==> src/rtl/mix_bist_if.sv <==
// BIST handshake and data bundle between the mix pattern/response harness and mix_bist_ctrl.
interface mix_bist_if #(
  parameter int PAT_W  = 7,
  parameter int RSP_W  = 16,
  parameter int MISR_W = 16
);
  logic              start;
  logic              abort;
  logic [RSP_W-1:0]  rsp_i;
  logic [PAT_W-1:0]  pat_o;
  logic              busy;
  logic              done;
  logic              pass;
  logic [MISR_W-1:0] sig_o;

  modport master (output start, abort, rsp_i, input pat_o, busy, done, pass, sig_o);
  modport slave  (input start, abort, rsp_i, output pat_o, busy, done, pass, sig_o);
endinterface

==> src/rtl/mix_bist_ctrl.sv <==
// BIST controller for the mix netlist: Galois LFSR pattern source, Galois MISR
// response compactor, and a three-state run sequencer with golden-signature check.
module mix_bist_ctrl #(
  parameter int                PAT_W     = 7,
  parameter int                RSP_W     = 16,
  parameter int                MISR_W    = 16,
  parameter int                NPAT      = 100,
  parameter logic [PAT_W-1:0]  LFSR_POLY = 7'h60,
  parameter logic [PAT_W-1:0]  LFSR_SEED = 7'h01,
  parameter logic [MISR_W-1:0] MISR_POLY = 16'hB400,
  parameter logic [MISR_W-1:0] GOLDEN    = 16'h0000
) (
  input  logic     clk,
  input  logic     rst,
  mix_bist_if.slave bus
);

  localparam int CNT_W = $clog2(NPAT + 1);
  localparam logic [CNT_W-1:0] LAST = CNT_W'(NPAT - 1);

  typedef enum logic [1:0] {IDLE, RUN, DONE} state_t;

  state_t            state, state_nxt;
  logic [PAT_W-1:0]  pat_q, pat_nxt;
  logic [MISR_W-1:0] sig_q, sig_nxt;
  logic [CNT_W-1:0]  cnt_q, cnt_nxt;

  function automatic logic [PAT_W-1:0] lfsr_step(input logic [PAT_W-1:0] s);
    return (s >> 1) ^ (s[0] ? LFSR_POLY : '0);
  endfunction

  function automatic logic [MISR_W-1:0] misr_step(input logic [MISR_W-1:0] m,
                                                  input logic [RSP_W-1:0]  r);
    return (m >> 1) ^ (m[0] ? MISR_POLY : '0) ^ MISR_W'(r);
  endfunction

  always_ff @(posedge clk or posedge rst) begin
    if (rst) begin
      state <= IDLE;
      pat_q <= '0;
      sig_q <= '0;
      cnt_q <= '0;
    end else begin
      state <= state_nxt;
      pat_q <= pat_nxt;
      sig_q <= sig_nxt;
      cnt_q <= cnt_nxt;
    end
  end

  always_comb begin
    state_nxt = state;
    pat_nxt   = pat_q;
    sig_nxt   = sig_q;
    cnt_nxt   = cnt_q;
    case (state)
      IDLE, DONE: begin
        // A restart from DONE discards the previous signature.
        if (bus.start) begin
          state_nxt = RUN;
          pat_nxt   = LFSR_SEED;
          sig_nxt   = '0;
          cnt_nxt   = '0;
        end
      end
      RUN: begin
        if (bus.abort) begin
          state_nxt = IDLE;
          pat_nxt   = '0;
          sig_nxt   = '0;
          cnt_nxt   = '0;
        end else begin
          // The last pattern's response is folded in on the same edge that ends the run.
          sig_nxt = misr_step(sig_q, bus.rsp_i);
          cnt_nxt = cnt_q + CNT_W'(1);
          if (cnt_q == LAST) begin
            state_nxt = DONE;
            pat_nxt   = '0;
          end else begin
            pat_nxt   = lfsr_step(pat_q);
          end
        end
      end
      default: begin
        state_nxt = IDLE;
        pat_nxt   = '0;
        sig_nxt   = '0;
        cnt_nxt   = '0;
      end
    endcase
  end

  assign bus.pat_o = pat_q;
  assign bus.sig_o = sig_q;
  assign bus.busy  = (state == RUN);
  assign bus.done  = (state == DONE);
  assign bus.pass  = (state == DONE) && (sig_q == GOLDEN);

endmodule

==> src/flat_wrapper.sv <==
// flat-port wrapper written by rule: the top's interface ports become plain ports
module mix_bist_ctrl_flat 
#(
  parameter int                PAT_W     = 7,
  parameter int                RSP_W     = 16,
  parameter int                MISR_W    = 16,
  parameter int                NPAT      = 100,
  parameter logic [PAT_W-1:0]  LFSR_POLY = 7'h60,
  parameter logic [PAT_W-1:0]  LFSR_SEED = 7'h01,
  parameter logic [MISR_W-1:0] MISR_POLY = 16'hB400,
  parameter logic [MISR_W-1:0] GOLDEN    = 16'h0000
)
  (clk, rst, bus_start, bus_abort, bus_rsp_i, bus_pat_o, bus_busy, bus_done, bus_pass, bus_sig_o);
  mix_bist_if #(.PAT_W(PAT_W), .RSP_W(RSP_W), .MISR_W(MISR_W)) bus_i ();
  input  logic clk;
  input  logic rst;
  input wire logic [$bits(bus_i.start)-1:0] bus_start;
  input wire logic [$bits(bus_i.abort)-1:0] bus_abort;
  input wire logic [$bits(bus_i.rsp_i)-1:0] bus_rsp_i;
  output wire logic [$bits(bus_i.pat_o)-1:0] bus_pat_o;
  output wire logic [$bits(bus_i.busy)-1:0] bus_busy;
  output wire logic [$bits(bus_i.done)-1:0] bus_done;
  output wire logic [$bits(bus_i.pass)-1:0] bus_pass;
  output wire logic [$bits(bus_i.sig_o)-1:0] bus_sig_o;
  assign bus_i.start = bus_start;
  assign bus_i.abort = bus_abort;
  assign bus_i.rsp_i = bus_rsp_i;
  assign bus_pat_o = bus_i.pat_o;
  assign bus_busy = bus_i.busy;
  assign bus_done = bus_i.done;
  assign bus_pass = bus_i.pass;
  assign bus_sig_o = bus_i.sig_o;
  mix_bist_ctrl #(.PAT_W(PAT_W), .RSP_W(RSP_W), .MISR_W(MISR_W), .NPAT(NPAT), .LFSR_POLY(LFSR_POLY), .LFSR_SEED(LFSR_SEED), .MISR_POLY(MISR_POLY), .GOLDEN(GOLDEN)) u_core (.clk(clk), .rst(rst), .bus(bus_i));
endmodule
==> config.mk <==
export PLATFORM = asap7
export DESIGN_NAME = mix_bist_ctrl_flat
export DESIGN_NICKNAME = d
export VERILOG_FILES = /design/src/rtl/mix_bist_if.sv /design/src/rtl/mix_bist_ctrl.sv /design/src/flat_wrapper.sv
export SDC_FILE = /design/constraint.sdc
export NUM_CORES = 1
export LEC_CHECK = 0
export ABC_AREA = 1
export BUFFER_PORTS_ARGS = -buffer_cell BUFx4_ASAP7_75t_R
export CORE_ASPECT_RATIO = 0.7
export CORE_UTILIZATION = 50
export CORNER = TC
export CTS_CLUSTER_DIAMETER = 15
export CTS_CLUSTER_SIZE = 14
export DETAILED_ROUTE_END_ITERATION = 7
export PLACE_DENSITY_LB_ADDON = 0.05
export SYNTH_ARGS = -nofsm -noshare
export SYNTH_HDL_FRONTEND = slang
export SYNTH_SLANG_ARGS = --single-unit
==> constraint.sdc <==
# times in ps, capacitances in fF
create_clock -name clk -period 230 [get_ports clk]
set_input_delay 34.5 -clock clk [delete_from_list [all_inputs] [get_ports clk]]
set_output_delay 34.5 -clock clk [all_outputs]
set_load 10 [all_outputs]
==> results.json, run 1 <==
{
  "synth_comb_area_leader": "simple AND/OR/NAND/NOR gates",
  "via_count": 1930,
  "yosysMostFrequentCell": "DFFASRHQNx1",
  "path_clk_slew_ps": 31,
  "hpwlAfterDp_um": 373,
  "port_buffers": 45,
  "cp-end-kind": "output pin",
  "root_buffer": "BUFx2",
  "synth_common_cells": "DFFASRHQNx1 (32), INVx1 (31), AO32x1 (13), XNOR2x2 (13), AO21x1 (12)",
  "ant_nets": 0,
  "core-area_um2": 50.7,
  "grt_pass1_wl_um": 803,
  "post-route-period-util_pct": 111,
  "track_usage_pct": 7.44,
  "hold_violations": 0,
  "route.detailed.drc": 0,
  "p_sw_share_pct": 39.8,
  "grt_setup_unrepaired": "true",
  "dr_wl_m4_um": 43,
  "ir_drop_mv": 4.85,
  "fmax_mhz": 3920,
  "finalSetupTns_ps": -194,
  "syn_area_per_cell_um2": 0.153,
  "p_sw_uw": 201,
  "status": "finished with violations",
  "syn_area_um2": 25.9,
  "drtPass1Iterations": 3,
  "via_per_inst": 6.01,
  "synthArstFlopShare_pct": 100,
  "grt_pass1_vias": 1791,
  "totalPowerFinal_uw": 506,
  "fin_nets": 296,
  "maxCapViolations": 0,
  "setup_slack_ps": -25.3,
  "synth_xor_area_share_pct": 11.2,
  "worstSetupPathType": "reg2out",
  "cp_data_arrival_time_ps": 221,
  "htree_num_levels": 2,
  "yosysTopAreaCell": "DFFASRHQNx1",
  "synthSimpleGateAreaFrac_pct": 17.0,
  "initial_utilization_pct": 51.1,
  "clk_path_buf_depth": 2,
  "crit_fanout": 3,
  "synth_top_cell_area_share_pct": 46.8,
  "std_cell_rows": 22,
  "n_antenna_cell": 0,
  "pwr-share-seq_pct": 29.0,
  "placed_area_um2": 34.1,
  "fillCellCount": 285,
  "synthDistinctLibCells": 29,
  "fp.dieW_um": 10.6,
  "wl_per_cell_um": 1.51,
  "max_slew_margin_pct": 68.2,
  "finalWeightedCongestion": 0.519,
  "final_max_slew_viol_count": 0,
  "worst_pin_slew_ps": 102,
  "ys_seq_elements": 32,
  "synth_fa_ha_area_share_pct": 0,
  "hold_path_class": "in2reg",
  "startpoint_type": "flop",
  "ios": 46,
  "clockPowerShare_pct": 25.3,
  "hold_buffers": 0,
  "design_area_um2": 36.5,
  "p_comb_share_pct": 45.6,
  "areaGrowthSynthToFinish_pct": 41.0,
  "netlist_top_cells_area": "DFFASRHQNx1 (47%), XNOR2x2 (8.1%), AO32x1 (5.9%)",
  "p_int_uw": 305,
  "wl_m2_um": 194,
  "fin_crit_ps": 255,
  "final_cells": 321,
  "design.die.area_um2": 85.0,
  "synth-compound-area-share_pct": 16.3,
  "grt_max_degree": 33,
  "setup_viol": 21,
  "clock_skew_ps": 4.84,
  "numCtsBuffers": 5,
  "p_leak_nw": 28.9,
  "finalWirelength_um": 484,
  "dp_cells": 299,
  "cts_tree": "done",
  "wl_m3_um": 225,
  "ys.flop_type": "DFFASRHQNx1",
  "ys_seq_area_share_pct": 46.8,
  "required_ps": 196,
  "place_ws_ps": 10.6,
  "clkSinkCount": 32,
  "ys_warn_count": 1,
  "clk_latency_ps": 51,
  "power-per-cell-area_nw_per_um2": 13900,
  "drive_above_1_share_pct": 41.2,
  "die_h_um": 8.02,
  "first_iter_violations": 48,
  "netlist_instances": 169,
  "grt-ovfl-total": 0,
  "violations": "setup timing"
}
## what timing repair did
item / CTS / global route
setup buffers: 3 / 11
gates resized for setup: 6 / 4
pin swaps: 4 / 5
endpoints found under the setup margin: 4 / 19
## power by group through the flow
stage	logic (mW)	registers [mW]	clock network, mW
floorplan	0.160	0.151	0
global placement	0.216	0.150	0
detailed placement	0.216	0.151	0
CTS	0.220	0.147	0.129
global route	0.239	0.148	0.135
finish	0.231	0.147	0.128
## metrics by stage
| step | utilization, % | hold WS (ps) |
|---|---|---|
| 2_1_floorplan | - | 41.0 |
| 3_3_place_gp | 67.3 | 65.5 |
| 3_5_place_dp | 67.3 | 66.2 |
| 4_1_cts | 70.0 | 6.23 |
| 5_1_grt | 72.0 | 3.67 |
| 6_report | 72.0 | 7.39 |
## logic make-up after synthesis
kind of cell | Yosys count
xor gates and xnor gates | 18
and+or+nand+nor | 42
buffers and inverters | 38
DFF | 32
other | 1
AOI/OAI and AO/OA | 38
## sequential cells by signal, indices dropped and copies added (netlist names)
name / count
u_core.bus.sig_o: 16
u_core.bus.pat_o: 7
u_core.cnt_q: 7
u_core.state: 2
## layout make-up
type	count	area (um2)	share of cell area [%]
clock buffer	8	0.948	2.60
inverter	34	1.72	4.71
multi-input combinational	98	11.7	32.0
sequential	32	12.1	33.2
tap	44	1.28	3.51
tie	32	1.40	3.83
timing repair buffer	73	7.33	20.1
## layout by cell type, fill, tap and decap left out
cell type and instances:
AOI211x1 1, BUFx6f 5, NAND3x2 1, NOR2x1 9
BUFx4 41, DFFASRHQNx1 32, XNOR2x2 13, NOR2x2 3
XOR2x1 1, BUFx3 25, AOI21x1 5, BUFx2 5
INVx4 1, BUFx4f 2, INVx8 1, AND4x1 4
NAND2x1 4, BUFx10 2, OAI21x1 3, INVx2 1
NAND3x1 3, AND2x2 4, TIEHIx1 32, OAI22x1 3
AO32x1 13, AO21x1 12, INVx1 30, XOR2x2 4
NAND2x2 3, NOR3x1 1, AND3x1 10, OA21x2 1
BUFx8 1, INVx6 1
## critical path, cell delays in order, from the launching register on
cell and delay [ps]:
DFFASRHQNx1 87, INVx8 15, NOR2x2 13, NAND2x2 16, NOR2x2 12, BUFx6f 23
## routing by layer
| metal | up-vias | share of wire [%] | global-route usage (%) |
|---|---|---|---|
| M7 | - | 0 | 0 |
| M6 | 0 | 0 | 0 |
| M5 | 0 | 4.1 | 2.75 |
| M4 | 40 | 8.9 | 3.26 |
| M3 | 120 | 46 | 13.2 |
| M2 | 1032 | 40 | 17.7 |
| M1 | 738 | - | - |
## final timing paths
kind	from	to	slack, ps	depth (start not counted)
setup / recovery	u_core.state[0]$_DFFE_PP0P_	bus_pass	-25	5
hold / removal	bus_rsp_i[12]	u_core.bus.sig_o[12]$_DFFE_PP0P_	7	3
setup reg to reg	u_core.state[0]$_DFFE_PP0P_	u_core.cnt_q[3]$_DFFE_PP0P_	-19	8
hold reg to reg	u_core.bus.pat_o[2]$_DFFE_PP0P_	u_core.bus.pat_o[1]$_DFFE_PP0P_	63	2
max in group asynchronous	rst	u_core.bus.sig_o[3]$_DFFE_PP0P_	178	3
min in group asynchronous	rst	u_core.bus.pat_o[6]$_DFFE_PP0P_	18	3
No activity file was read; power rests on OpenSTA's default activity.
==> run 2, diff against run 1 <==
CORE_ASPECT_RATIO = 1.75   (was 0.7)
==> results.json, run 2 (synthesis gave the netlist of run 1 again) <==
{
  "status": "finished with violations",
  "violations": "setup timing",
  "htree_num_levels": 2,
  "core-area_um2": 49.6,
  "worstSetupPathType": "reg2out",
  "n_antenna_cell": 0,
  "r2r-start": "u_core.state[0]$_DFFE_PP0P_",
  "wl_per_cell_um": 1.47,
  "first_iter_violations": 33,
  "final_common_cell": "BUFx4",
  "root_buffer": "BUFx2",
  "fmax_mhz": 3910,
  "setup_viol": 25,
  "drive_above_1_share_pct": 41.6,
  "cp-end-kind": "output pin",
  "finalWeightedCongestion": 0.529,
  "cp-endpoint": "bus_pass",
  "areaGrowthSynthToFinish_pct": 44.8,
  "grt_pass1_vias": 1868,
  "grt_max_degree": 33,
  "die_h_um": 11.5,
  "grt-ovfl-total": 0,
  "fin_nets": 298,
  "fin_crit_ps": 256,
  "cp.depth": 4,
  "hold_violations": 0,
  "worstRegToRegCells": 8,
  "route.detailed.drc": 0,
  "path_cells": "AND4x1 -> NAND3x1 -> NOR2x2 -> BUFx6f",
  "numCtsBuffers": 5,
  "ir_drop_mv": 6.57,
  "largest_register_ffs": 16,
  "worst-path-buf-inv": 1,
  "clock_skew_ps": 5.55,
  "hpwlAfterDp_um": 386,
  "via_count": 1918,
  "port_buffers": 45,
  "crit_family": "flip-flops",
  "worst_pin_slew_ps": 97.9,
  "cp_data_arrival_time_ps": 222,
  "initial_utilization_pct": 52.2,
  "multiInputGateArea_um2": 11.8,
  "crit_fanout": 3,
  "fp.dieW_um": 7.44,
  "slowest_delay_ps": 73,
  "finalSetupTns_ps": -333,
  "max_slew_margin_pct": 69.4,
  "fillCellCount": 269,
  "cts_tree": "done",
  "design.die.area_um2": 85.7,
  "std_cell_rows": 34,
  "via_per_inst": 5.53,
  "ios": 46,
  "path_clk_slew_ps": 33,
  "p_leak_nw": 29.4,
  "final_cell_mix": "BUFx4 (41), DFFASRHQNx1 (32), TIEHIx1 (32), INVx1 (30), BUFx3 (25)",
  "hold_depth": 3,
  "startpoint_type": "flop",
  "clk_latency_ps": 52,
  "finalWirelength_um": 511,
  "setup_slack_ps": -26.0,
  "ant_nets": 0,
  "hold_path_class": "in2reg",
  "clk_path_buf_depth": 2,
  "track_usage_pct": 7.32,
  "crit_start": "u_core.bus.sig_o[4]$_DFFE_PP0P_",
  "seq_area_um2": 12.1,
  "maxCapViolations": 0,
  "required_ps": 196,
  "drtPass1Iterations": 2,
  "clkSinkCount": 32,
  "crit_slowest_cell": "DFFASRHQNx1",
  "final_max_slew_viol_count": 0,
  "place_ws_ps": 12.2,
  "grt_pass1_wl_um": 827,
  "grt_setup_unrepaired": "true",
  "power-per-cell-area_nw_per_um2": 13200,
  "r2r-end": "u_core.cnt_q[3]$_DFFE_PP0P_",
  "post-route-period-util_pct": 111,
  "r2r_setup_slack_ps": -19
}
-- run 2: cell count changes in the layout (fill, tap and decap cells not counted) --
cell,change
BUFx8,+1
BUFx4f,+1
AND2x4,+1
BUFx12f,+1
INVx3,+1
AND2x2,-1
BUFx10,-2
-- run 2: what timing repair did --
action | in CTS | in global routing
pin swaps | 2 | 2
gates cloned | 0 | 1
gates resized for setup | 11 | 5
setup buffers | 8 | 8
endpoints found under the setup margin | 4 | 33
hold buffers | 0 | 0
-- run 2: worst min-delay path: cells and delay by family --
family / cells / cell delay, ps
compound gates: 1 / 9
buf+inv: 1 / 23
simple gates: 1 / 11
-- run 2: worst min-delay path by stage --
stage                     slack, ps                                to           from
after floorplan                  41  u_core.bus.sig_o[10]$_DFFE_PP0P_  bus_rsp_i[10]
after global placement           67  u_core.bus.sig_o[12]$_DFFE_PP0P_  bus_rsp_i[12]
after detailed placement         68  u_core.bus.sig_o[10]$_DFFE_PP0P_  bus_rsp_i[10]
after CTS                         7  u_core.bus.sig_o[10]$_DFFE_PP0P_  bus_rsp_i[10]
after global routing              6  u_core.bus.sig_o[12]$_DFFE_PP0P_  bus_rsp_i[12]
final                             7  u_core.bus.sig_o[10]$_DFFE_PP0P_  bus_rsp_i[10]
-- run 2: stage by stage --
step                area [um2]  util [%]  total power, mW  hold slack, ps  std cells
floorplan                 27.4         -            0.311            41.0        200
global placement          34.6      69.9            0.364            67.3        322
detailed placement        34.6      69.9            0.365            68.1        322
CTS                       36.5      73.7            0.483            6.98        338
global route              37.5      75.6            0.507            5.65        347
finish                    37.5      75.6            0.493            7.45        347
-- run 2: area by class of cell --
type,count,share of cell area [%]
flip-flops and latches,32,32.4
multi-input cells,98,31.3
repair buffers,75,20.6
well taps,68,5.29
inverters,34,4.59
tie cells,32,3.73
clock buffers,7,1.91
clock inverters,1,0.194
-- run 2: power by group --
part	internal [mW]	total (mW)	switching, mW	leakage, nW
clock	0.0528	0.110	0.0573	0.895
combinational	0.105	0.236	0.132	23.7
sequential	0.131	0.146	0.0158	4.83
total	0.288	0.493	0.205	29.4
-- run 2: metal layers --
layer | GRT usage (%) | wire (um)
M7 | 0 | 0
M6 | 0 | 0
M5 | 3.04 | 28
M4 | 2.96 | 43
M3 | 15.9 | 268
M2 | 13.7 | 170
==> run 3, diff against run 2 <==
--- a/config.mk
+++ b/config.mk
@@ -9,4 +9,6 @@
 export BUFFER_PORTS_ARGS = -buffer_cell BUFx4_ASAP7_75t_R
+export CELL_PAD_IN_SITES_DETAIL_PLACEMENT = 1
+export CELL_PAD_IN_SITES_GLOBAL_PLACEMENT = 1
 export CORE_ASPECT_RATIO = 1.75
-export CORE_UTILIZATION = 50
+export CORE_UTILIZATION = 44
 export CORNER = TC
==> constraint.sdc (replaced) <==
# times in ps, capacitances in fF
create_clock -name clk -period 230 [get_ports clk]
set_input_delay 23 -clock clk [delete_from_list [all_inputs] [get_ports clk]]
set_output_delay 23 -clock clk [all_outputs]
set_load 10 [all_outputs]
==> results.json, run 3 (synthesis gave the netlist of run 1 again) <==
{
  "initial_utilization_pct": 45.3,
  "ir_drop_mv": 5.53,
  "largest_register_ffs": 16,
  "cp-end-kind": "flop",
  "hold_depth": 4,
  "clkSinkCount": 32,
  "r2r-end": "u_core.cnt_q[3]$_DFFE_PP0P_",
  "maxUsedRoutingLayer": "M5",
  "ant_nets": 0,
  "post-route-period-util_pct": 108,
  "setup_slack_ps": -17.4,
  "core-area_um2": 57.2,
  "setup_viol": 31,
  "clk_latency_ps": 52,
  "final_max_slew_viol_count": 0,
  "fp.dieW_um": 7.80,
  "route.detailed.drc": 0,
  "grt_pass1_wl_um": 919,
  "p_comb_share_pct": 48.1,
  "p_leak_nw": 28.6,
  "r2r_setup_slack_ps": -17,
  "violations": "setup timing",
  "n_antenna_cell": 0,
  "design.die.area_um2": 94.7,
  "wl_per_cell_um": 1.64,
  "hold_violations": 0,
  "r2r-start": "u_core.state[0]$_DFFE_PP0P_",
  "crit_fanout": 7,
  "die_h_um": 12.1,
  "worstRegToRegCells": 8,
  "finalWirelength_um": 571,
  "pwr-share-seq_pct": 30.3,
  "min_to": "u_core.bus.sig_o[12]$_DFFE_PP0P_",
  "wl_m3_um": 320,
  "grt_setup_unrepaired": "true",
  "ios": 46,
  "status": "finished with violations",
  "worstSetupPathType": "reg2reg",
  "hpwlAfterDp_um": 451,
  "p_sw_uw": 206,
  "p_sw_share_pct": 42.6,
  "clockPowerShare_pct": 21.6,
  "grt-ovfl-total": 0,
  "grt_pass1_vias": 1903,
  "finalWeightedCongestion": 0.519,
  "totalPowerFinal_uw": 483,
  "min_from": "bus_rsp_i[12]",
  "worst_pin_slew_ps": 113,
  "port_buffers": 45,
  "design_area_um2": 37.3,
  "track_usage_pct": 7.77,
  "wl_m2_um": 174,
  "dr_wl_m4_um": 51,
  "via_per_inst": 5.53,
  "root_buffer": "BUFx2",
  "placed_area_um2": 34.6,
  "hold_path_class": "in2reg",
  "fin_crit_ps": 247,
  "max_slew_margin_pct": 64.8,
  "cp_data_arrival_time_ps": 281,
  "place_ws_ps": 12.9,
  "grt_max_degree": 21,
  "final_cell_mix": "BUFx4 (43), DFFASRHQNx1 (32), TIEHIx1 (32), INVx1 (30), BUFx3 (14)",
  "power-per-cell-area_nw_per_um2": 13000,
  "clock_skew_ps": 5.08,
  "cts_tree": "done",
  "maxCapViolations": 0,
  "required_ps": 264,
  "drtPass1Iterations": 2,
  "fmax_mhz": 4040,
  "std_cell_rows": 37,
  "fin_nets": 293,
  "via_count": 1925,
  "first_iter_violations": 37,
  "numCtsBuffers": 5,
  "drive_above_1_share_pct": 40.5,
  "clk_path_buf_depth": 2,
  "startpoint_type": "flop",
  "p_int_uw": 277,
  "htree_num_levels": 2,
  "areaGrowthSynthToFinish_pct": 43.9,
  "final_common_cell": "BUFx4",
  "path_clk_slew_ps": 33
}
==> run 3: cell count changes in the layout (fill, tap and decap cells not counted) <==
| cell | change |
|---|---|
| BUFx3 | -11 |
| BUFx2 | +6 |
| BUFx4f | -3 |
| BUFx4 | +2 |
| BUFx8 | -2 |
| BUFx10 | +1 |
| BUFx12f | +1 |
| BUFx6f | +1 |
==> run 3: how the worst max path moves through the flow <==
stage                           startpoint                         endpoint  slack [ps]  cells past startpoint
6_report       u_core.state[0]$_DFFE_PP0P_      u_core.cnt_q[3]$_DFFE_PP0P_         -17                      8
3_3_place_gp   u_core.state[0]$_DFFE_PP0P_      u_core.cnt_q[1]$_DFFE_PP0P_          15                      5
3_5_place_dp   u_core.state[0]$_DFFE_PP0P_      u_core.cnt_q[1]$_DFFE_PP0P_          13                      5
4_1_cts        u_core.state[0]$_DFFE_PP0P_                         bus_pass         -16                      5
2_1_floorplan  u_core.state[0]$_DFFE_PP0P_  u_core.bus.sig_o[0]$_DFFE_PP0P_          15                      5
5_1_grt        u_core.state[0]$_DFFE_PP0P_                         bus_pass         -25                      5
==> run 3: power groups by stage <==
| stage | sequential (mW) | combinational (mW) | clock, mW |
|---|---|---|---|
| 6_report | 0.147 | 0.232 | 0.104 |
| 5_1_grt | 0.148 | 0.241 | 0.111 |
| 4_1_cts | 0.147 | 0.221 | 0.106 |
| 3_5_place_dp | 0.150 | 0.214 | 0 |
| 3_3_place_gp | 0.150 | 0.214 | 0 |
| 2_1_floorplan | 0.151 | 0.160 | 0 |
==> run 3: per-layer routing <==
layer / global-route usage (%) / vias to the layer above
M7: 0 / -
M6: 0 / 0
M5: 3.14 / 0
M4: 3.64 / 29
M3: 17.0 / 97
M2: 14.0 / 1068
M1: - / 731
==> run 3: cell type report <==
type	count	area (um2)
well taps	74	2.16
clock buffers	7	0.642
tie cells	32	1.40
repair buffers	70	7.38
clock inverters	1	0.0729
multi-input cells	98	11.8
flip-flops and latches	32	12.1
inverters	34	1.72
fillers	444	19.9
==> run 3: worst max-delay path, stage by stage, from the launching register on <==
cell         delay (ps)
DFFASRHQNx1          87
INVx8                16
BUFx3                20
BUFx6f               17
NOR2x2               16
INVx6                15
NAND2x2              13
XOR2x1               27
NOR2x1               14
==> run 3: repair_timing <==
action                                  4_1_cts  5_1_grt
hold endpoints to repair                     10        0
setup buffers                                 3        7
endpoints found under the setup margin        3       19
pin swaps                                     2        7
hold buffers                                  5        0
gates resized for setup                       6        7
==> run 3: per-stage QoR <==
stage	hold WS (ps)	TNS, ps	std cells	utilization (%)
after global routing	8.81	-471	348	65.1
final	12.8	-269	348	65.1
after global placement	55.8	0	325	60.4
after CTS	11.5	-63.7	341	63.2
after floorplan	29.5	0	200	-
after detailed placement	56.1	0	325	60.4
